The PDK used here is IHP SG13G2 with a modified .lib file: the timing, capacitance and power values were changed, while the .lef, .gds and wire RC files are unchanged. All results below are for the modified .lib, and differ from what the original PDK gives.

### src/rtl/fpu_issue_if.sv
`default_nettype none
// +------------------------------------------------------------------+
// | fpu_issue_if : instruction-in / FPU / writeback bundle           |
// | Revision: 1.0                                                    |
// +------------------------------------------------------------------+
interface fpu_issue_if;
  logic        in_valid;
  logic [31:0] in_inst;
  logic [31:0] in_int;
  logic        in_ready;
  logic [31:0] fpu_inst;
  logic        fpu_is_legl;
  logic [31:0] fpu_from_intreg;
  logic        fpu_hazard;
  logic [31:0] fpu_to_intreg;
  logic        wb_valid;
  logic [4:0]  wb_rd;
  logic [31:0] wb_data;
  logic [15:0] stall_cnt;

  modport master (
    output in_valid, in_inst, in_int, fpu_hazard, fpu_to_intreg,
    input  in_ready, fpu_inst, fpu_is_legl, fpu_from_intreg,
           wb_valid, wb_rd, wb_data, stall_cnt
  );

  modport slave (
    input  in_valid, in_inst, in_int, fpu_hazard, fpu_to_intreg,
    output in_ready, fpu_inst, fpu_is_legl, fpu_from_intreg,
           wb_valid, wb_rd, wb_data, stall_cnt
  );
endinterface
`default_nettype wire

### src/rtl/fpu_issue.sv
`default_nettype none
// +------------------------------------------------------------------+
// | fpu_issue : FP instruction queue, in-order issue under hazard,   |
// | integer-writeback latency pipe. Option: FPU_ISSUE_BYPASS_EN.     |
// | Revision: 1.0                                                    |
// +------------------------------------------------------------------+
module fpu_issue #(
  parameter int DEPTH      = 4,
  parameter int RESULT_LAT = 3
) (
  input  wire logic   clk,
  input  wire logic   rst,
  fpu_issue_if.slave  bus
);
  localparam int              c_ADDR_W = $clog2(DEPTH);
  localparam logic [c_ADDR_W:0] c_FULL = (c_ADDR_W + 1)'(DEPTH);

  logic [31:0]              r_inst_mem [DEPTH];
  logic [31:0]              r_int_mem  [DEPTH];
  logic [c_ADDR_W-1:0]      r_wp;
  logic [c_ADDR_W-1:0]      r_rp;
  logic [c_ADDR_W:0]        r_count;
  logic [31:0]              r_from_int;
  logic [15:0]              r_stall;
  logic [RESULT_LAT-1:0]    r_wr_sr;
  logic [RESULT_LAT-1:0][4:0] r_rd_sr;

  logic        w_empty;
  logic        w_full;
  logic        w_byp;
  logic        w_issue;
  logic        w_pop;
  logic        w_push;
  logic        w_int_wr;
  logic [31:0] w_iss_inst;
  logic [31:0] w_iss_int;

  assign w_empty = (r_count == '0);
  assign w_full  = (r_count == c_FULL);

`ifdef FPU_ISSUE_BYPASS_EN
  // Reset gating keeps fpu_inst/fpu_is_legl at zero while rst is held.
  assign w_byp = ~rst & w_empty & bus.in_valid;
`else
  assign w_byp = 1'b0;
`endif

  assign w_iss_inst = w_empty ? bus.in_inst : r_inst_mem[r_rp];
  assign w_iss_int  = w_empty ? bus.in_int  : r_int_mem[r_rp];

  assign w_issue = (~w_empty | w_byp) & ~bus.fpu_hazard;
  assign w_pop   = w_issue & ~w_empty;
  // A bypassed instruction that issues immediately is never stored.
  assign w_push  = bus.in_valid & ~w_full & ~(w_byp & w_issue);

  assign w_int_wr = (w_iss_inst[6:0] == 7'b1010011) &&
                    ((w_iss_inst[31:27] == 5'b11000) ||
                     (w_iss_inst[31:27] == 5'b11100) ||
                     (w_iss_inst[31:27] == 5'b10100));

  assign bus.in_ready        = ~w_full;
  assign bus.fpu_inst        = (~w_empty | w_byp) ? w_iss_inst : 32'h0;
  assign bus.fpu_is_legl     = w_issue;
  assign bus.fpu_from_intreg = r_from_int;
  assign bus.stall_cnt       = r_stall;
  assign bus.wb_rd           = r_rd_sr[RESULT_LAT-1];
  assign bus.wb_valid        = r_wr_sr[RESULT_LAT-1] & (r_rd_sr[RESULT_LAT-1] != 5'd0);
  assign bus.wb_data         = bus.fpu_to_intreg;

  always_ff @(posedge clk) begin
    if (w_push) begin
      r_inst_mem[r_wp] <= bus.in_inst;
      r_int_mem[r_wp]  <= bus.in_int;
    end
  end

  always_ff @(posedge clk or posedge rst) begin
    if (rst) begin
      r_wp       <= '0;
      r_rp       <= '0;
      r_count    <= '0;
      r_from_int <= 32'h0;
      r_stall    <= 16'h0;
    end else begin
      if (w_push) r_wp <= r_wp + 1'b1;
      if (w_pop)  r_rp <= r_rp + 1'b1;
      if (w_push && !w_pop)      r_count <= r_count + 1'b1;
      else if (w_pop && !w_push) r_count <= r_count - 1'b1;
      if (w_issue) r_from_int <= w_iss_int;
      if (!w_empty && bus.fpu_hazard && r_stall != 16'hFFFF)
        r_stall <= r_stall + 1'b1;
    end
  end

  // Writeback latency pipe: slot 0 is loaded on every edge, tail drives wb_*.
  always_ff @(posedge clk or posedge rst) begin
    if (rst) begin
      r_wr_sr <= '0;
      r_rd_sr <= '0;
    end else begin
      r_wr_sr[0] <= w_issue & w_int_wr;
      r_rd_sr[0] <= w_issue ? w_iss_inst[11:7] : 5'd0;
      for (int i = 1; i < RESULT_LAT; i++) begin
        r_wr_sr[i] <= r_wr_sr[i-1];
        r_rd_sr[i] <= r_rd_sr[i-1];
      end
    end
  end
endmodule
`default_nettype wire
### src/flat_wrapper.sv
// flat-port wrapper written by rule: the top's interface ports become plain ports
module fpu_issue_flat 
#(
  parameter int DEPTH      = 4,
  parameter int RESULT_LAT = 3
)
  (clk, rst, bus_in_valid, bus_in_inst, bus_in_int, bus_fpu_hazard, bus_fpu_to_intreg, bus_in_ready, bus_fpu_inst, bus_fpu_is_legl, bus_fpu_from_intreg, bus_wb_valid, bus_wb_rd, bus_wb_data, bus_stall_cnt);
  fpu_issue_if bus_i ();
  input  wire logic clk;
  input  wire logic rst;
  input wire logic [$bits(bus_i.in_valid)-1:0] bus_in_valid;
  input wire logic [$bits(bus_i.in_inst)-1:0] bus_in_inst;
  input wire logic [$bits(bus_i.in_int)-1:0] bus_in_int;
  input wire logic [$bits(bus_i.fpu_hazard)-1:0] bus_fpu_hazard;
  input wire logic [$bits(bus_i.fpu_to_intreg)-1:0] bus_fpu_to_intreg;
  output wire logic [$bits(bus_i.in_ready)-1:0] bus_in_ready;
  output wire logic [$bits(bus_i.fpu_inst)-1:0] bus_fpu_inst;
  output wire logic [$bits(bus_i.fpu_is_legl)-1:0] bus_fpu_is_legl;
  output wire logic [$bits(bus_i.fpu_from_intreg)-1:0] bus_fpu_from_intreg;
  output wire logic [$bits(bus_i.wb_valid)-1:0] bus_wb_valid;
  output wire logic [$bits(bus_i.wb_rd)-1:0] bus_wb_rd;
  output wire logic [$bits(bus_i.wb_data)-1:0] bus_wb_data;
  output wire logic [$bits(bus_i.stall_cnt)-1:0] bus_stall_cnt;
  assign bus_i.in_valid = bus_in_valid;
  assign bus_i.in_inst = bus_in_inst;
  assign bus_i.in_int = bus_in_int;
  assign bus_i.fpu_hazard = bus_fpu_hazard;
  assign bus_i.fpu_to_intreg = bus_fpu_to_intreg;
  assign bus_in_ready = bus_i.in_ready;
  assign bus_fpu_inst = bus_i.fpu_inst;
  assign bus_fpu_is_legl = bus_i.fpu_is_legl;
  assign bus_fpu_from_intreg = bus_i.fpu_from_intreg;
  assign bus_wb_valid = bus_i.wb_valid;
  assign bus_wb_rd = bus_i.wb_rd;
  assign bus_wb_data = bus_i.wb_data;
  assign bus_stall_cnt = bus_i.stall_cnt;
  fpu_issue #(.DEPTH(DEPTH), .RESULT_LAT(RESULT_LAT)) u_core (.clk(clk), .rst(rst), .bus(bus_i));
endmodule
### config.mk
export PLATFORM = ihp-sg13g2
export DESIGN_NAME = fpu_issue_flat
export DESIGN_NICKNAME = d
export VERILOG_FILES = /design/src/rtl/fpu_issue_if.sv /design/src/rtl/fpu_issue.sv /design/src/flat_wrapper.sv
export SDC_FILE = /design/constraint.sdc
export NUM_CORES = 1
export LEC_CHECK = 0
export BUFFER_PORTS_ARGS = -buffer_cell sg13g2_buf_2
export CORE_MARGIN = 25
export CORE_UTILIZATION = 61
export CTS_CLUSTER_SIZE = 7
export DETAILED_ROUTE_END_ITERATION = 10
export LIB_FILES = /design/modified/sg13g2_stdcell_typ_1p20V_25C.lib
export PLACE_DENSITY = 0.84
export SLEW_MARGIN = 20
export SYNTH_ARGS = -nofsm -noshare
export SYNTH_HDL_FRONTEND = slang
export SYNTH_SLANG_ARGS = --single-unit
### constraint.sdc
create_clock -name clk -period 7.2 [get_ports clk]
set_input_delay 0.72 -clock clk [delete_from_list [all_inputs] [get_ports clk]]
set_output_delay 0.72 -clock clk [all_outputs]
set_load 0.005 [all_outputs]
### ihp-sg13g2_excerpts/config.mk
# From ihp-sg13g2/config.mk (excerpt)
# A value set with ?= is a default, which the design's own settings replace.
export DONT_USE_CELLS += \
sg13g2_lgcp_1 \
sg13g2_sighold \
sg13g2_slgcp_1 \
sg13g2_dfrbp_2
export IO_PLACER_V ?= Metal2
export IO_PLACER_H ?= Metal3
export CORE_MARGIN ?= 17.5
export PLACE_DENSITY ?= 0.65
export MIN_ROUTING_LAYER    ?= Metal2
export MAX_ROUTING_LAYER    ?= Metal5
### ihp-sg13g2_excerpts/tech.lef
# From ihp-sg13g2/lef/sg13g2_tech.lef (excerpt)
LAYER Metal1
  TYPE ROUTING ;
  DIRECTION HORIZONTAL ;
  PITCH 0.42 ;
  WIDTH 0.16 ;
END Metal1
LAYER Metal2
  TYPE ROUTING ;
  DIRECTION VERTICAL ;
  PITCH 0.48 ;
  WIDTH 0.20 ;
END Metal2
LAYER Metal3
  TYPE ROUTING ;
  DIRECTION HORIZONTAL ;
  PITCH 0.42 ;
  WIDTH 0.20 ;
END Metal3
LAYER Metal4
  TYPE ROUTING ;
  DIRECTION VERTICAL ;
  PITCH 0.48 ;
  WIDTH 0.20 ;
END Metal4
LAYER Metal5
  TYPE ROUTING ;
  DIRECTION HORIZONTAL ;
  PITCH 0.42 ;
  WIDTH 0.20 ;
END Metal5
# From ihp-sg13g2/lef/sg13g2_stdcell.lef (excerpt)
SITE CoreSite
  CLASS CORE ;
  SIZE 0.48 BY 3.78 ;
END CoreSite
### ihp-sg13g2_excerpts/setRC.tcl
# From ihp-sg13g2/setRC.tcl (excerpt)
# Resistance in kohm and capacitance in pF, per um of wire. Final timing uses extracted values instead.
set_layer_rc -layer Metal2 -resistance 2.53519E-03 -capacitance 1.69121E-04
set_layer_rc -layer Metal3 -resistance 1.54329E-03 -capacitance 1.82832E-04
set_layer_rc -layer Metal4 -resistance 6.31424E-04 -capacitance 1.66454E-04
set_layer_rc -layer Metal5 -resistance 6.84051E-04 -capacitance 8.57431E-05
set_wire_rc -signal -resistance 2.07259E-03 -capacitance 1.73072E-04
set_wire_rc -clock -resistance 2.48603E-03 -capacitance 1.44812E-04
### ihp-sg13g2_excerpts/modified/cells.lib
/* modified .lib: these are not the original PDK's values */
/* An excerpt, not the whole library; the values are the modified ones that the flow read. It holds,
   for a selection of cell families, the type with the most instances after synthesis (run 1). It
   also covers part of the worst setup path after layout (run 1). Delay tables are given for some
   arcs of that path, cut to the rows and columns near its slews and loads. Where several tables fit
   an arc's edges, the slowest sets its delay; tables that set no delay on this path are left out.
   Further tables are examples, with their first few index points only. Other cells, attributes and
   tables are omitted. */
/* /design/modified/sg13g2_stdcell_typ_1p20V_25C.lib (modified) */
library (sg13g2_stdcell_typ_1p20V_25C) {
  delay_model : table_lookup;
  capacitive_load_unit (1,pf);
  leakage_power_unit : "1pW";
  time_unit : "1ns";
  voltage_unit : "1V";
  input_threshold_pct_fall : 50;
  input_threshold_pct_rise : 50;
  nom_voltage : 1.2;
  output_threshold_pct_fall : 50;
  output_threshold_pct_rise : 50;
  slew_lower_threshold_pct_fall : 20;
  slew_lower_threshold_pct_rise : 20;
  slew_upper_threshold_pct_fall : 80;
  slew_upper_threshold_pct_rise : 80;
  power_lut_template (POWER_7x7ds1) {
    variable_1 : input_transition_time;
    variable_2 : total_output_net_capacitance;
  }
  lu_table_template (TIMING_DELAY_7x7ds1) {
    variable_1 : input_net_transition;
    variable_2 : total_output_net_capacitance;
  }
  power_lut_template (passive_POWER_7x1ds1) {
    variable_1 : input_transition_time;
  }
  cell (sg13g2_a21oi_2) {
    area : 14.5152;
    cell_leakage_power : 84.71;
    pin (Y) {
      direction : "output";
      function : "!((A1*A2)+B1)";
      timing () {
        related_pin : "A1";
        timing_sense : negative_unate;
        timing_type : combinational;
        cell_rise (TIMING_DELAY_7x7ds1) {
          index_1 ("0.0186, 0.0966");
          index_2 ("0.001, 0.0468, 0.078");
          values ( \
            "0.075133, 0.314195, 0.473444", \
            "0.118444, 0.371172, 0.53123" \
          );
        }
      }
    }
    pin (A1) {
      direction : "input";
      capacitance : 0.005348;
      rise_capacitance : 0.00529746;
      fall_capacitance : 0.00539852;
    }
    pin (A2) {
      direction : "input";
      capacitance : 0.00559386;
      rise_capacitance : 0.00567765;
      fall_capacitance : 0.00551006;
    }
    pin (B1) {
      direction : "input";
      capacitance : 0.0051889;
      rise_capacitance : 0.00531912;
      fall_capacitance : 0.00505868;
    }
  }
  cell (sg13g2_and2_1) {
    area : 9.072;
    cell_leakage_power : 57.7962;
    pin (X) {
      direction : "output";
      function : "(A*B)";
      timing () {
        related_pin : "A";
        timing_sense : positive_unate;
        timing_type : combinational;
        cell_rise (TIMING_DELAY_7x7ds1) {
          index_1 ("0.0186, 0.0966, 0.174");
          index_2 ("0.001, 0.0234");
          values ( \
            "0.0848608, 0.172905", \
            "0.126064, 0.215354", \
            "0.153102, 0.24345" \
          );
        }
      }
    }
    pin (A) {
      direction : "input";
      capacitance : 0.00231373;
      rise_capacitance : 0.00231538;
      fall_capacitance : 0.00231207;
    }
    pin (B) {
      direction : "input";
      capacitance : 0.00230787;
      rise_capacitance : 0.00235644;
      fall_capacitance : 0.00225929;
    }
  }
  cell (sg13g2_buf_1) {
    area : 7.2576;
    cell_leakage_power : 72.8092;
    pin (X) {
      direction : "output";
      function : "A";
      timing () {
        related_pin : "A";
        timing_sense : positive_unate;
        timing_type : combinational;
        cell_rise (TIMING_DELAY_7x7ds1) {
          index_1 ("0.0186, 0.0966, 0.174, 0.3294, 0.6408");
          index_2 ("0.039, 0.0648, 0.108, 0.18");
          values ( \
            "0.198614, 0.288524, 0.438711, 0.689022", \
            "0.241094, 0.330862, 0.48128, 0.73147", \
            "0.267929, 0.357849, 0.508065, 0.758634", \
            "0.307732, 0.397246, 0.547286, 0.797613", \
            "0.365146, 0.454546, 0.604029, 0.854195" \
          );
        }
      }
      internal_power () {
        related_pin : "A";
        rise_power (POWER_7x7ds1) {
          index_1 ("0.0186, 0.0966");
          index_2 ("0.001, 0.0234");
          values ( \
            "0.00462868, 0.00496078", \
            "0.00440887, 0.00468108" \
          );
        }
      }
    }
    pin (A) {
      direction : "input";
      capacitance : 0.00258026;
      rise_capacitance : 0.00261371;
      fall_capacitance : 0.00254682;
    }
  }
  cell (sg13g2_dfrbpq_1) {
    area : 48.9888;
    cell_leakage_power : 326.73;
    pin (Q) {
      direction : "output";
      function : "IQ";
      timing () {
        related_pin : "CLK";
        timing_sense : non_unate;
        timing_type : rising_edge;
        cell_rise (TIMING_DELAY_7x7ds1) {
          index_1 ("0.0186, 0.0966, 0.174");
          index_2 ("0.001, 0.0234");
          values ( \
            "0.17038, 0.241496", \
            "0.211332, 0.283075", \
            "0.239312, 0.310923" \
          );
        }
      }
    }
    pin (CLK) {
      direction : "input";
      capacitance : 0.00332362;
      rise_capacitance : 0.00356322;
      fall_capacitance : 0.00304408;
      internal_power () {
        rise_power (passive_POWER_7x1ds1) {
          index_1 ("0.0186, 0.0966");
          values ( \
            "0.00684902, 0.00660951" \
          );
        }
      }
    }
    pin (D) {
      direction : "input";
      capacitance : 0.00170354;
      rise_capacitance : 0.00169144;
      fall_capacitance : 0.00171566;
    }
    pin (RESET_B) {
      direction : "input";
      capacitance : 0.00610399;
      rise_capacitance : 0.00611591;
      fall_capacitance : 0.00609406;
    }
    ff (IQ,IQN) {
      clear : "RESET_B'";
      clocked_on : "CLK";
      next_state : "D";
    }
  }
  cell (sg13g2_inv_1) {
    area : 5.4432;
    cell_leakage_power : 30.8716;
    pin (Y) {
      direction : "output";
      function : "!(A)";
      timing () {
        related_pin : "A";
        timing_sense : negative_unate;
        timing_type : combinational;
        cell_rise (TIMING_DELAY_7x7ds1) {
          index_1 ("0.0186, 0.0966, 0.174");
          index_2 ("0.001, 0.0234");
          values ( \
            "0.0318753, 0.13159", \
            "0.0617418, 0.197437", \
            "0.0766619, 0.249597" \
          );
        }
      }
    }
    pin (A) {
      direction : "input";
      capacitance : 0.00229396;
      rise_capacitance : 0.00233536;
      fall_capacitance : 0.00225257;
    }
  }
  cell (sg13g2_mux2_1) {
    area : 18.144;
    cell_leakage_power : 165.047;
    pin (X) {
      direction : "output";
      function : "(!S*A0)+(S*A1)";
      internal_power () {
        related_pin : "S";
        rise_power (POWER_7x7ds1) {
          index_1 ("0.0186, 0.0966");
          index_2 ("0.001, 0.0234");
          values ( \
            "0.00762449, 0.00794419", \
            "0.00754776, 0.00785125" \
          );
        }
      }
    }
    pin (A0) {
      direction : "input";
      capacitance : 0.00339227;
      rise_capacitance : 0.00344407;
      fall_capacitance : 0.00334046;
    }
    pin (A1) {
      direction : "input";
      capacitance : 0.00351922;
      rise_capacitance : 0.00357082;
      fall_capacitance : 0.00346763;
    }
    pin (S) {
      direction : "input";
      capacitance : 0.00616138;
      rise_capacitance : 0.00621784;
      fall_capacitance : 0.00610492;
    }
  }
  cell (sg13g2_mux4_1) {
    area : 38.1024;
    pin (X) {
      direction : "output";
      function : "(A0*(!S0*!S1))+(A1*(S0*!S1))+(A2*(!S0*S1))+(A3*(S0*S1))";
      timing () {
        related_pin : "S0";
        timing_sense : negative_unate;
        timing_type : combinational;
        when : "(A2 * !A3 * S1)";
        cell_fall (TIMING_DELAY_7x7ds1) {
          index_1 ("0.3294, 0.6408");
          index_2 ("0.001, 0.0234");
          values ( \
            "0.302785, 0.384919", \
            "0.359416, 0.441824" \
          );
        }
      }
    }
    pin (A0) {
      direction : "input";
      capacitance : 0.00339453;
      rise_capacitance : 0.00344757;
      fall_capacitance : 0.00334148;
    }
    pin (A1) {
      direction : "input";
      capacitance : 0.00336688;
      rise_capacitance : 0.00341667;
      fall_capacitance : 0.00331711;
    }
    pin (A2) {
      direction : "input";
      capacitance : 0.00339288;
      rise_capacitance : 0.00344382;
      fall_capacitance : 0.00334195;
    }
    pin (A3) {
      direction : "input";
      capacitance : 0.00346823;
      rise_capacitance : 0.00351774;
      fall_capacitance : 0.00341871;
    }
    pin (S0) {
      direction : "input";
      capacitance : 0.0100635;
      rise_capacitance : 0.0119934;
      fall_capacitance : 0.00813362;
    }
    pin (S1) {
      direction : "input";
      capacitance : 0.00612202;
      rise_capacitance : 0.00618943;
      fall_capacitance : 0.00605462;
    }
  }
  cell (sg13g2_nand2_1) {
    area : 7.2576;
    cell_leakage_power : 28.436;
    pin (Y) {
      direction : "output";
      function : "!(A*B)";
      timing () {
        related_pin : "A";
        timing_sense : negative_unate;
        timing_type : combinational;
        cell_rise (TIMING_DELAY_7x7ds1) {
          index_1 ("0.0186, 0.0966, 0.174");
          index_2 ("0.001, 0.0234");
          values ( \
            "0.0272616, 0.104232", \
            "0.0524467, 0.155416", \
            "0.0650152, 0.19597" \
          );
        }
      }
    }
    pin (A) {
      direction : "input";
      capacitance : 0.00317452;
      rise_capacitance : 0.0032204;
      fall_capacitance : 0.00312864;
    }
    pin (B) {
      direction : "input";
      capacitance : 0.00327593;
      rise_capacitance : 0.00340563;
      fall_capacitance : 0.00314622;
    }
  }
  cell (sg13g2_nor2b_1) {
    area : 9.072;
    cell_leakage_power : 72.9445;
    pin (Y) {
      direction : "output";
      function : "!(A+!B_N)";
      timing () {
        related_pin : "B_N";
        timing_sense : positive_unate;
        timing_type : combinational;
        cell_fall (TIMING_DELAY_7x7ds1) {
          index_1 ("0.0186, 0.0966");
          index_2 ("0.001, 0.0234");
          values ( \
            "0.0777859, 0.149053", \
            "0.121867, 0.194693" \
          );
        }
      }
    }
    pin (A) {
      direction : "input";
      capacitance : 0.00263113;
      rise_capacitance : 0.00269764;
      fall_capacitance : 0.00256462;
    }
    pin (B_N) {
      direction : "input";
      capacitance : 0.00203934;
      rise_capacitance : 0.00206652;
      fall_capacitance : 0.00201217;
    }
  }
  cell (sg13g2_o21ai_1) {
    area : 9.072;
    cell_leakage_power : 74.7176;
    pin (Y) {
      direction : "output";
      function : "!((A1+A2)*B1)";
      timing () {
        related_pin : "A1";
        timing_sense : negative_unate;
        timing_type : combinational;
        cell_rise (TIMING_DELAY_7x7ds1) {
          index_1 ("0.0186, 0.0966");
          index_2 ("0.001, 0.0234, 0.039");
          values ( \
            "0.120315, 0.402529, 0.595771", \
            "0.171627, 0.460858, 0.65461" \
          );
        }
      }
    }
    pin (A1) {
      direction : "input";
      capacitance : 0.00370871;
      rise_capacitance : 0.0038106;
      fall_capacitance : 0.00360681;
    }
    pin (A2) {
      direction : "input";
      capacitance : 0.00367466;
      rise_capacitance : 0.00388029;
      fall_capacitance : 0.00346903;
    }
    pin (B1) {
      direction : "input";
      capacitance : 0.00353059;
      rise_capacitance : 0.00362958;
      fall_capacitance : 0.0034316;
    }
  }
  cell (sg13g2_or2_1) {
    area : 9.072;
    cell_leakage_power : 48.2559;
    pin (X) {
      direction : "output";
      function : "(A+B)";
      timing () {
        related_pin : "A";
        timing_sense : positive_unate;
        timing_type : combinational;
        cell_rise (TIMING_DELAY_7x7ds1) {
          index_1 ("0.0186, 0.0966");
          index_2 ("0.001, 0.0234");
          values ( \
            "0.0946961, 0.205533", \
            "0.157131, 0.268847" \
          );
        }
      }
    }
    pin (A) {
      direction : "input";
      capacitance : 0.002765;
      rise_capacitance : 0.00275442;
      fall_capacitance : 0.00277557;
    }
    pin (B) {
      direction : "input";
      capacitance : 0.00257277;
      rise_capacitance : 0.00263084;
      fall_capacitance : 0.0025147;
    }
  }
  cell (sg13g2_tiehi) {
    area : 7.2576;
    cell_leakage_power : 31.3557;
    pin (L_HI) {
      direction : "output";
      function : "1";
    }
  }
  cell (sg13g2_xnor2_1) {
    area : 14.5152;
    cell_leakage_power : 91.5405;
    pin (Y) {
      direction : "output";
      function : "!(A^B)";
      timing () {
        related_pin : "A";
        timing_sense : non_unate;
        timing_type : combinational;
        cell_rise (TIMING_DELAY_7x7ds1) {
          index_1 ("0.0186, 0.0966");
          index_2 ("0.001, 0.0234, 0.039");
          values ( \
            "0.0538521, 0.184551, 0.273584", \
            "0.0811184, 0.216397, 0.30579" \
          );
        }
      }
    }
    pin (A) {
      direction : "input";
      capacitance : 0.00646506;
      rise_capacitance : 0.00650323;
      fall_capacitance : 0.00642689;
    }
    pin (B) {
      direction : "input";
      capacitance : 0.00585156;
      rise_capacitance : 0.00587605;
      fall_capacitance : 0.00582706;
    }
  }
}
The following results are with the modified .lib, not the original.
; Word-level counts from Yosys, hierarchy flattened
; Memory sizes are Yosys's and may differ from the RTL's. A register that Yosys moved wholly into a read port is not among the register bits.
; Cells that the tools add are included.
[op_classes]
eq_ne = 6
reduce_logical = 13
n_mux = 7
n_addsub = 5
bitwise_logic = 8
[op_table]
columns = cell, count
row1 = $mux 32, 2
row2 = $add 16x1->16 const B, 1
row3 = $ne 16x16->1 const B, 1
row4 = $eq 5x5->1 const B, 3
row5 = $eq 7x7->1 const B, 1
row6 = $mux 3, 2
row7 = $and 1x1->1, 5
row8 = $logic_and 1x1->1, 5
row9 = $mux 5, 1
row10 = $reduce_bool 5->1, 1
row11 = $add 2x1->2 const B, 2
row12 = $add 3x1->3 const B, 1
row13 = $eq 3x3->1 const B, 1
row14 = $logic_not 1->1, 3
row15 = $logic_not 3->1, 1
row16 = $not 1->1, 3
row17 = $sub 3x1->3 const B, 1
row18 = $logic_or 1x1->1, 2
row19 = $mux 1, 2
row20 = $reduce_bool 2->1, 1
[totals]
ff_bits = 41
ram_bits = 256
word_cells = 49
mem_count = 2
[mem_list]
columns = name, depth, word_bits, rd, rd_ports_with_merged_regs, wr, line_no
row1 = u_core.r_inst_mem, 4, 32, 1, 0, 1, fpu_issue.sv:18  ; logic [31:0] r_inst_mem [DEPTH];
row2 = u_core.r_int_mem, 4, 32, 1, 1, 1, fpu_issue.sv:19  ; logic [31:0] r_int_mem [DEPTH];

; Longest topological paths before layout
; Gate-level depths: netlist (run 1).
[logic_depth]
word_depth = 7
ltp_mapped = 8

; Worst setup path after synthesis (run 1)
; OpenSTA, ideal clock, no wires.
[synth_timing]
path_type = register -> output
start = register u_core.r_rp[0]
end = output port bus_fpu_inst[10]
arrival_ns = 1.324
slack_ns = 5.156
n_path_buf = 3
path_stages_with_launch = 6
required_time_ns = 6.480
cell_sequence = dfrbpq_1 -> buf_2 -> buf_2 -> buf_2 -> mux4_1 -> nor2b_1
[synth_between]
elab_chain_len = 3
[synth_lines]
columns = item, line_no
row1 = start: declaration, fpu_issue.sv:21  ; logic [c_ADDR_W-1:0] r_rp;
row2 = start signal: assignment, fpu_issue.sv:86  ; if (w_pop) r_rp <= r_rp + 1'b1;
row3 = $mem_v2 4x32, -
row4 = $mux 32, fpu_issue.sv:48  ; assign w_iss_inst = w_empty ? bus.in_inst : r_inst_mem[r_rp];
row5 = $mux 32, fpu_issue.sv:62  ; assign bus.fpu_inst = (~w_empty | w_byp) ? w_iss_inst : 32'h0;
row6 = end: declaration, flat_wrapper.sv:17  ; output wire logic [$bits(bus_i.fpu_inst)-1:0] bus_fpu_inst;
; Every way passes these cells.

; Worst setup path in the final report (run 1)
[layout_timing]
start = register u_core.r_rp[0]
end = output port bus_fpu_inst[28]
; Same word-level chain as after synthesis.

; Use of the excerpt's cells after synthesis (run 1)
[synth_cell_usage]
columns = cell_type, count, area_um2
row1 = dfrbpq_1, 329, 16117.3
row2 = mux2_1, 285, 5171.0
row3 = mux4_1, 64, 2438.6
row4 = buf_1, 49, 355.6
row5 = nor2b_1, 32, 290.3
row6 = xnor2_1, 13, 188.7
row7 = nand2_1, 11, 79.8
row8 = and2_1, 8, 72.6
row9 = inv_1, 5, 27.2
row10 = a21oi_2, 2, 29.0
row11 = o21ai_1, 2, 18.1
row12 = or2_1, 2, 18.1
row13 = tiehi, 1, 7.3
row14 = other types (22), 97, 1491.4
row15 = all cells, 900, 26305.2

; Slew, load and delay along the final worst setup path (run 1)
; Loads are pin plus wire capacitance. Wire resistance can move a delay away from a plain table lookup.
[layout_path_start]
path_type = register -> output
launch_clock_arrival_ns = 0.4292
[layout_arcs]
columns = cell_type, pins, edge_in_out, wire_delay_in_ns, in_slew_ns, fanout, load_pF, arc_delay_ns, out_arrival_ns
row1 = dfrbpq_1, CLK -> Q, rise -> rise, 0.0000, 0.0327, 2, 0.0081, 0.2004, 0.6296
row2 = buf_1, A -> X, rise -> rise, 0.0000, 0.0468, 8, 0.0819, 0.3620, 0.9916
row3 = buf_1, A -> X, rise -> rise, 0.0003, 0.4200, 8, 0.1034, 0.5460, 1.5379
row4 = buf_1, A -> X, rise -> rise, 0.0030, 0.5288, 7, 0.0984, 0.5487, 2.0896
row5 = mux4_1, S0 -> X, rise -> fall, 0.0009, 0.5036, 2, 0.0072, 0.3574, 2.4479
row6 = nor2b_1, B_N -> Y, fall -> fall, 0.0001, 0.0608, 1, 0.0042, 0.1118, 2.5598
row7 = buf_2, A -> X, fall -> fall, 0.0000, 0.0612, 1, 0.0107, 0.1176, 2.6774
[layout_capture]
arrival_ns = 2.6775
required_time_ns = 6.4800
slack_ns = 3.8025

The following results are with the modified .lib, not the original.
==> results of run 1 <==
[stage by stage]
step	hold WS [ps]	instances	power, mW	setup WS, ps
after floorplan	202	1155	3.96	3890
after global placement	202	1299	4.46	3960
after detailed placement	203	1299	4.53	3880
after CTS	213	1356	6.00	3650
after global routing	206	1356	6.27	3480
final	209	1356	5.95	3800
[power by group through the flow]
stage / Sequential [mW] / Clock [mW] / Combinational [mW]
detailed placement: 2.67 / 0 / 1.87
CTS: 2.66 / 1.46 / 1.88
global route: 2.72 / 1.53 / 2.02
global placement: 2.64 / 0 / 1.82
floorplan: 2.53 / 0 / 1.43
finish: 2.65 / 1.45 / 1.85
[worst max-delay path by stage]
| stage | from | endpoint | slack, ps | depth (start not counted) |
|---|---|---|---|---|
| detailed placement | bus_in_valid | u_core.r_inst_mem[0][12]$_DFFE_PP_ | 3880 | 10 |
| CTS | u_core.r_count[0]$_DFFE_PP0P_ | bus_fpu_inst[11] | 3650 | 5 |
| global placement | bus_in_valid | u_core.r_inst_mem[0][13]$_DFFE_PP_ | 3960 | 10 |
| global route | u_core.r_count[0]$_DFFE_PP0P_ | bus_fpu_inst[8] | 3480 | 5 |
| finish | u_core.r_rp[0]$_DFFE_PP0P_ | bus_fpu_inst[28] | 3800 | 6 |
| floorplan | rst | u_core.bus.fpu_from_intreg[0]$_DFFE_PP0P_ | 3890 | 1 |
[synthesized netlist by cell type, types with 5 or more instances]
cell type / instances / area, µm²
buf_1: 49 / 356
xor2_1: 7 / 102
inv_1: 5 / 27.2
buf_2: 13 / 118
buf_16: 8 / 363
dfrbpq_1: 329 / 16100
nand3_1: 7 / 63.5
buf_8: 7 / 165
buf_4: 14 / 203
nand2_1: 11 / 79.8
xnor2_1: 13 / 189
mux4_1: 64 / 2440
nand4_1: 6 / 65.3
nor2_1: 7 / 50.8
and2_1: 8 / 72.6
nor2b_1: 32 / 290
mux2_1: 285 / 5170
[kinds of logic (layout without fill, tap and decap cells)]
group                     count (synthesis)  after routing  share of synthesized area (%)
buffers and inverters                    96            297                           4.68
AOI/OAI and AO/OA                         7              7                          0.317
and+or+nand+nor                          94             94                           3.37
other                                     1            256                         0.0276
xor gates and xnor gates                 20             20                           1.10
DFF                                     329            329                           61.3
muxes                                   353            353                           29.2
[critical path: cells and delay by family (launching register included)]
kind	cells	cell delay, ps
flip-flops	1	200
buffers and inverters	4	1580
multiplexers	1	360
AND/OR/NAND/NOR	1	110
[area by class of cell]
type	count	area (µm²)
fill	1589	10900
multi-input combinational	474	8950
tie	256	1860
sequential	329	16100
inverter	5	27.2
timing repair buffer	235	1990
clock buffer	57	2390
[layout by cell type, fill, tap and decap left out, drive strengths merged]
cell type,instances
dfrbpq,329
buf,292
mux2,289
tiehi,256
mux4,64
nor2b,32
xnor2,13
nand2,12
and2,8
nor2,8
nand3,7
xor2,7
nor3,7
nand4,6
inv,5
nand2b,5
nor4,4
a21oi,3
or2,3
o21ai,2
nand3b,1
a21o,1
and3,1
a221oi,1
[registers in the layout (all words and copies together) (netlist names)]
| signal | flops |
|---|---|
| u_core.bus.wb_rd | 5 |
| u_core.r_wr_sr | 3 |
| u_core.bus.fpu_from_intreg | 32 |
| u_core.r_inst_mem | 128 |
| u_core.r_wp | 2 |
| u_core.r_count | 3 |
| u_core.r_int_mem | 128 |
| u_core.r_rp | 2 |
| u_core.r_rd_sr | 10 |
| u_core.bus.stall_cnt | 16 |
[layer usage]
| metal | share of wire [%] | global-route usage [%] | routed length (µm) |
|---|---|---|---|
| Metal2 | 55 | 22.0 | 24600 |
| Metal3 | 44 | 14.3 | 19900 |
| Metal4 | 1.0 | 0.184 | 457 |
| Metal5 | 0 | 0 | 0 |
==> flow_metrics.env, run 1 <==
export IMPL_status="complete, no violations"
export IMPL_grt_setup_unrepaired="no"
export IMPL_dp_hpwl_um=34000
export IMPL_setup_viol_count_final=0
export IMPL_ys_flop_type="dfrbpq_1"
export IMPL_leakagePower_nw=551
export IMPL_tns_ps=0
export IMPL_io_pins=220
export IMPL_fin_nets=1457
export IMPL_ir_worst_vdd_mv=2.89
export IMPL_max_stage_delay_ps=550
export IMPL_yosysWarnings=1
export IMPL_clk_latency_ps=440
export IMPL_switching_share_pct=29.3
export IMPL_synth_cell_types=35
export IMPL_fin_util_pct=74.2
export IMPL_critPathLaunchType="register"
export IMPL_placementRows=54
export IMPL_critPathRequiredTime_ps=6480
export IMPL_cts_setup_buffers=0
export IMPL_synthCells=900
export IMPL_stdcell_area_um2=31300
export IMPL_cts_tree="done"
export IMPL_slew_violations=0
export IMPL_core_um2=42200
export IMPL_hold_buffers=0
export IMPL_reg2reg_to="u_core.bus.fpu_from_intreg[1]$_DFFE_PP0P_"
export IMPL_syn_area_um2=26300
export IMPL_area_growth_pct=19.1
export IMPL_ant_nets=0
export IMPL_p_switching_mw=1.74
export IMPL_max_cap_violations=0
export IMPL_cp_slowest_cell="buf_1"
export IMPL_min_path_type="reg2reg"
export IMPL_p_per_area_nw_per_um2=190
export IMPL_drive_gt1_share_pct=16.7
export IMPL_die_x_um=258
export IMPL_initialDrtViolationCount=325
export IMPL_path_cells="buf_1 -> buf_1 -> buf_1 -> mux4_1 -> nor2b_1 -> buf_2"
export IMPL_p_comb_share_pct=31.1
export IMPL_hold_path_endpoint="u_core.r_wr_sr[1]$_DFF_PP0_"
export IMPL_die_h_um=258
export IMPL_post_cts_resized=0
export IMPL_vias=7984
export IMPL_numCtsBuffers=56
export IMPL_min_from="u_core.r_wr_sr[0]$_DFF_PP0_"
export IMPL_n_tap_cell=0
export IMPL_grt_remaining_overflow=0
export IMPL_grt_pass1_vias=9082
export IMPL_fp_dieArea_um2=66400
export IMPL_reg2regPathDepth=6
export IMPL_period_needed_ps=3400
export IMPL_hold_viol=0
export IMPL_wl_per_cell_um=33.1
export IMPL_cts_clk_slew_worst_paths_ps=30
export IMPL_ctsLongestPathBuffers=3
export IMPL_portBuffers=155
export IMPL_routed_wirelength_um=44900
export IMPL_slew_headroom_pct=50.2
export IMPL_placed_cell_area_um2=28900
export IMPL_start_util_pct=62.3
export IMPL_worst_pin_slew_ps=1250
export IMPL_crit_arrival_ps=2680
export IMPL_grt_use_total_pct=8.92
export IMPL_ys_seq_elements=329
export IMPL_grt_pass1_wl_um=68100
export IMPL_antennaDiodeCount=0
export IMPL_drv_fanout=0
export IMPL_seq_power_share_pct=44.5
export IMPL_fmax_ghz=0.294
export IMPL_drc=0
export IMPL_yosysSeqAreaShare_pct=61.3
export IMPL_clkPwrFrac_pct=24.4
export IMPL_grt_max_degree=9
export IMPL_critPathMaxFanout=8
export IMPL_antenna_found_initial=0
export IMPL_htreeDepth=3
export IMPL_vias_per_cell=5.89
export IMPL_whs_path_depth=0
export IMPL_r2r_slack_ps=4140
export IMPL_cts_sinks=329
export IMPL_crit_top_cell="buf_1"
export IMPL_first_pass_iters=6
export IMPL_clock_root_buffer="buf_8"
export IMPL_cp_end_kind="output port"
export IMPL_fin_crit_sh_pct=47.2
export IMPL_worstSetupPathType="reg2out"
export IMPL_synth_area_per_cell_um2=29.2
export IMPL_clock_skew_ps=7.28
export IMPL_worstReg2RegStart="u_core.r_count[0]$_DFFE_PP0P_"
export IMPL_gp_routability_congestion=0.536
export IMPL_internal_power_mw=4.21
(Power assumes the default switching activity.)
==> run 2, diff against run 1 <==
CORE_UTILIZATION = 51   (was 61)
PLACE_DENSITY = 0.75   (was 0.84)
clock period = 3.1 ns   (was 7.2 ns; I/O delays follow)
The following results are with the modified .lib, not the original.
==> run 2 against run 1 <==
Core utilization shrank 12 points. Sequential cell count unchanged. Cell area is 0.40% higher. Sequential share of layout area is 0.20 points lower. Wire length shrank 1.6%. Combinational power increased by 130%. Clock skew is 1.4 ps higher. Critical path type unchanged. Critical endpoint is now bus_fpu_inst[9]. Largest power group unchanged.
==> flow_metrics.env, run 2 (synthesis results as in run 1) <==
export IMPL_core_um2=50500
export IMPL_routed_wirelength_um=44200
export IMPL_grt_remaining_overflow=0
export IMPL_hold_slack_ps=117
export IMPL_fin_nets=1467
export IMPL_drc=0
export IMPL_stdcell_area_um2=31500
export IMPL_hold_buffers=0
export IMPL_pre_cts_ws_ps=751
export IMPL_placementRows=59
export IMPL_worst_pin_slew_ps=621
export IMPL_wl_per_cell_um=32.4
export IMPL_placed_cell_area_um2=29100
export IMPL_clock_root_buffer="buf_8"
export IMPL_initialDrtViolationCount=275
export IMPL_status="complete, no violations"
export IMPL_period_needed_ps=2540
export IMPL_antennaDiodeCount=0
export IMPL_stdcell_count=1366
export IMPL_antenna_found_initial=0
export IMPL_die_h_um=277
export IMPL_critPathRequiredTime_ps=2790
export IMPL_crit_arrival_ps=2230
export IMPL_cp_slowest_cell="dfrbpq_1"
export IMPL_regArea_um2=16100
export IMPL_numCtsBuffers=56
export IMPL_post_cts_resized=0
export IMPL_gp_routability_congestion=0.527
export IMPL_p_per_area_nw_per_um2=438
export IMPL_grt_pass1_vias=8917
export IMPL_ctsLongestPathBuffers=3
export IMPL_cts_clk_slew_worst_paths_ps=30
export IMPL_critPathLaunchType="register"
export IMPL_fmax_ghz=0.394
export IMPL_worstSetupPathType="reg2out"
export IMPL_clock_skew_ps=8.64
export IMPL_hold_viol=0
export IMPL_max_stage_delay_ps=440
export IMPL_area_growth_pct=19.6
export IMPL_cp_end_kind="output port"
export IMPL_setup_slack_ps=563
export IMPL_clk_latency_ps=440
export IMPL_max_cap_violations=0
export IMPL_leakagePower_nw=823
export IMPL_dp_hpwl_um=33900
export IMPL_portBuffers=155
export IMPL_tns_ps=0
export IMPL_fin_util_pct=62.2
export IMPL_grt_use_total_pct=7.48
export IMPL_mostFrequentLayoutCell="dfrbpq_1"
export IMPL_power_total_mw=13.8
export IMPL_fp_dieArea_um2=76800
export IMPL_grt_setup_unrepaired="no"
export IMPL_slew_headroom_pct=75.2
export IMPL_setup_viol_count_final=0
export IMPL_drv_fanout=0
export IMPL_grt_pass1_wl_um=66600
export IMPL_io_pins=220
export IMPL_die_x_um=277
export IMPL_cts_tree="done"
export IMPL_grt_max_degree=9
export IMPL_multi_input_area_um2=8950
export IMPL_min_path_type="in2reg"
export IMPL_cts_sinks=329
export IMPL_fin_crit_sh_pct=81.8
export IMPL_n_tap_cell=0
export IMPL_htreeDepth=3
export IMPL_critPathMaxFanout=8
export IMPL_slew_violations=0
export IMPL_ant_nets=0
export IMPL_start_util_pct=52.1
export IMPL_fill_cells=2309
export IMPL_vias=7862
export IMPL_vias_per_cell=5.76
export IMPL_place_inst=1309
export IMPL_path_cells="buf_4 -> buf_1 -> mux4_1 -> nor2b_1 -> buf_2"
export IMPL_first_pass_iters=4
export IMPL_ir_worst_vdd_mv=4.05
export IMPL_r2r_slack_ps=910
export IMPL_final_cell_mix="329 x dfrbpq_1, 285 x mux2_1, 256 x tiehi"
export IMPL_drive_gt1_share_pct=18.0
export IMPL_cts_setup_buffers=0
## run 2: where the power goes
part           switching (mW)  total [mW]  internal (mW)
logic                    1.76        4.27           2.50
registers               0.848        6.15           5.30
clock network            1.39        3.36           1.98
## run 2: path summary, 6_finish.rpt
path,start,end,depth (start not counted)
worst min-delay path,bus_in_inst[17],u_core.r_inst_mem[0][17]$_DFFE_PP_,2
worst max register to register,u_core.r_count[0]$_DFFE_PP0P_,u_core.r_int_mem[0][25]$_DFFE_PP_,7
min in group asynchronous,rst,u_core.bus.fpu_from_intreg[31]$_DFFE_PP0P_,2
worst min register to register,u_core.r_rd_sr[5]$_DFF_PP0_,u_core.bus.wb_rd[0]$_DFF_PP0_,0
max in group asynchronous,rst,u_core.bus.fpu_from_intreg[26]$_DFFE_PP0P_,4
worst max-delay path,u_core.r_rp[0]$_DFFE_PP0P_,bus_fpu_inst[9],5
## run 2: worst max-delay path: cells and delay by family (launching register included)
kind | cells | cell delay (ps)
buffers and inverters | 3 | 810
muxes | 1 | 250
DFF | 1 | 440
and+or+nand+nor | 1 | 290
## run 2: final cells by class
cell class                      count  share of cell area [%]
Sequential cell                   329                    51.2
Multi-Input combinational cell    474                    28.5
Clock buffer                       57                    7.60
Tie cell                          256                    5.91
Timing Repair Buffer              245                    6.71
Inverter                            5                  0.0865
## run 2: metal layers
metal   GRT usage, %  routed length, µm  up-vias
Metal3          12.5              20400       59
Metal2          17.8              23500     3553
Metal4         0.184                386        0
Metal5             0                  0        -
Metal1             -                  -     4250
==> run 3, diff against run 2 <==
clock period = 2.2 ns   (was 3.1 ns; I/O delays follow)
The following results are with the modified .lib, not the original.
==> run 3 against run 2 <==
Clock skew up 5.5 ps. Critical path type unchanged. Non-clock buffer count up 48. Clock-buffer cell count unchanged. Combinational power up 43%.
==> flow_metrics.env, run 3 (synthesis results as in run 1) <==
export IMPL_status="complete, no violations"
export IMPL_start_util_pct=52.1
export IMPL_wl_per_cell_um=31.3
export IMPL_min_path_type="in2reg"
export IMPL_p_switching_mw=5.61
export IMPL_seq_power_share_pct=44.4
export IMPL_worstSetupPathType="reg2out"
export IMPL_internal_power_mw=13.9
export IMPL_placementRows=59
export IMPL_cp_end_kind="output port"
export IMPL_place_inst=1323
export IMPL_max_stage_delay_ps=390
export IMPL_clk_latency_ps=450
export IMPL_grt_use_total_pct=7.46
export IMPL_clkPwrFrac_pct=24.3
export IMPL_grt_pass1_wl_um=66700
export IMPL_critPathLaunchType="register"
export IMPL_htreeDepth=3
export IMPL_crit_arrival_ps=1810
export IMPL_fp_dieArea_um2=76800
export IMPL_area_growth_pct=22.5
export IMPL_portBuffers=155
export IMPL_antennaDiodeCount=0
export IMPL_fmax_ghz=0.492
export IMPL_die_h_um=277
export IMPL_period_needed_ps=2030
export IMPL_ir_worst_vdd_mv=14.2
export IMPL_fill_cells=2278
export IMPL_critPathMaxFanout=8
export IMPL_drive_gt1_share_pct=18.7
export IMPL_cts_sinks=329
export IMPL_grt_setup_unrepaired="no"
export IMPL_io_pins=220
export IMPL_p_per_area_nw_per_um2=604
export IMPL_power_total_mw=19.5
export IMPL_p_comb_share_pct=31.3
export IMPL_antenna_found_initial=0
export IMPL_initialDrtViolationCount=231
export IMPL_mostFrequentLayoutCell="dfrbpq_1"
export IMPL_drc=0
export IMPL_ant_nets=0
export IMPL_setup_slack_ps=168
export IMPL_cts_clk_slew_worst_paths_ps=30
export IMPL_tns_ps=0
export IMPL_cts_tree="done"
export IMPL_routed_wirelength_um=44300
export IMPL_critPathRequiredTime_ps=1980
export IMPL_grt_max_degree=9
export IMPL_stdcell_count=1414
export IMPL_fin_nets=1515
export IMPL_setup_viol_count_final=0
export IMPL_numCtsBuffers=56
export IMPL_critPathTopFamily="buffers and inverters"
export IMPL_worst_pin_slew_ps=434
export IMPL_vias_per_cell=5.62
export IMPL_hold_slack_ps=33.2
export IMPL_grt_remaining_overflow=0
export IMPL_clock_skew_ps=14.1
export IMPL_crit_buf_inv=3
export IMPL_pre_cts_ws_ps=85.8
export IMPL_first_pass_iters=4
export IMPL_slew_violations=0
export IMPL_dp_hpwl_um=33900
export IMPL_fin_crit_sh_pct=92.4
export IMPL_switching_share_pct=28.8
export IMPL_grt_pass1_vias=9037
export IMPL_gp_routability_congestion=0.530
export IMPL_cp_slowest_cell="dfrbpq_1"
export IMPL_slew_headroom_pct=82.7
export IMPL_n_tap_cell=0
export IMPL_hold_viol=0
export IMPL_core_um2=50500
export IMPL_leakagePower_nw=804
export IMPL_max_cap_violations=0
export IMPL_path_cells="buf_8 -> buf_1 -> mux4_1 -> nor2b_1 -> buf_2"
export IMPL_final_cell_mix="328 x dfrbpq_1, 285 x mux2_1, 256 x tiehi"
export IMPL_ctsLongestPathBuffers=3
export IMPL_clock_root_buffer="buf_8"
export IMPL_drv_fanout=0
export IMPL_r2r_slack_ps=230
export IMPL_die_x_um=277
export IMPL_vias=7942
[run 3: changes by cell type in the layout (fill, tap and decap cells not counted), sizes merged]
cell / before / now
dlygate4sd3: 0 / 33
buf: 302 / 317
[run 3: what timing repair did]
item                                    CTS  global route
pin swaps                                 1             0
setup buffers                             1             0
endpoints found under the setup margin   27            17
hold buffers                             13            20
resized for setup                         1             5
hold endpoints to repair                 23            31
[run 3: cell type report]
cell class | count | area (µm²) | area share (%)
Clock buffer | 57 | 2390 | 7.42
Inverter | 5 | 29.0 | 0.0901
Multi-Input combinational cell | 474 | 8960 | 27.8
Sequential cell | 329 | 16100 | 50.0
Tie cell | 256 | 1860 | 5.77
Timing Repair Buffer | 293 | 2860 | 8.88
[run 3: metrics by stage]
stage,util (%),cell area [µm²]
detailed placement,57.9,29300
finish,63.7,32200
floorplan,-,28200
global placement,57.9,29300
global route,63.7,32200
CTS,63.1,31900
[run 3: power by group through the flow]
stage                     Combinational [mW]  Clock, mW  Sequential, mW
final                                   6.10       4.73            8.64
after global routing                    6.67       5.00            8.90
after CTS                               6.21       4.78            8.69
after detailed placement                6.14          0            8.72
after global placement                  6.05          0            8.65
after floorplan                         4.68          0            8.27
[run 3: worst paths after layout]
path	cells past startpoint	end	start
worst min-delay path	2	u_core.r_inst_mem[1][30]$_DFFE_PP_	bus_in_inst[30]
max in group asynchronous	5	u_core.r_rd_sr[0]$_DFF_PP0_	rst
worst max-delay path	5	bus_fpu_inst[14]	u_core.r_rp[0]$_DFFE_PP0P_
worst max register to register	7	u_core.r_int_mem[1][9]$_DFFE_PP_	u_core.r_count[0]$_DFFE_PP0P_
min in group asynchronous	2	u_core.bus.stall_cnt[1]$_DFFE_PP0P_	rst
worst min register to register	0	u_core.r_rd_sr[7]$_DFF_PP0_	u_core.r_rd_sr[2]$_DFF_PP0_
[run 3: layer usage]
metal / routed length (µm) / track usage [%] / up-vias
Metal5: 0 / 0 / -
Metal4: 363 / 0.117 / 0
Metal3: 19300 / 12.0 / 67
Metal2: 24600 / 18.3 / 3533
Metal1: - / - / 4342
[run 3: worst register-to-register path, stage delays in order (launching register included)]
cell and delay, ps:
dfrbpq_1 290, nor2_2 120, a21oi_2 320, nand2_2 140, or2_2 390, buf_4 210, buf_1 200, mux2_1 170
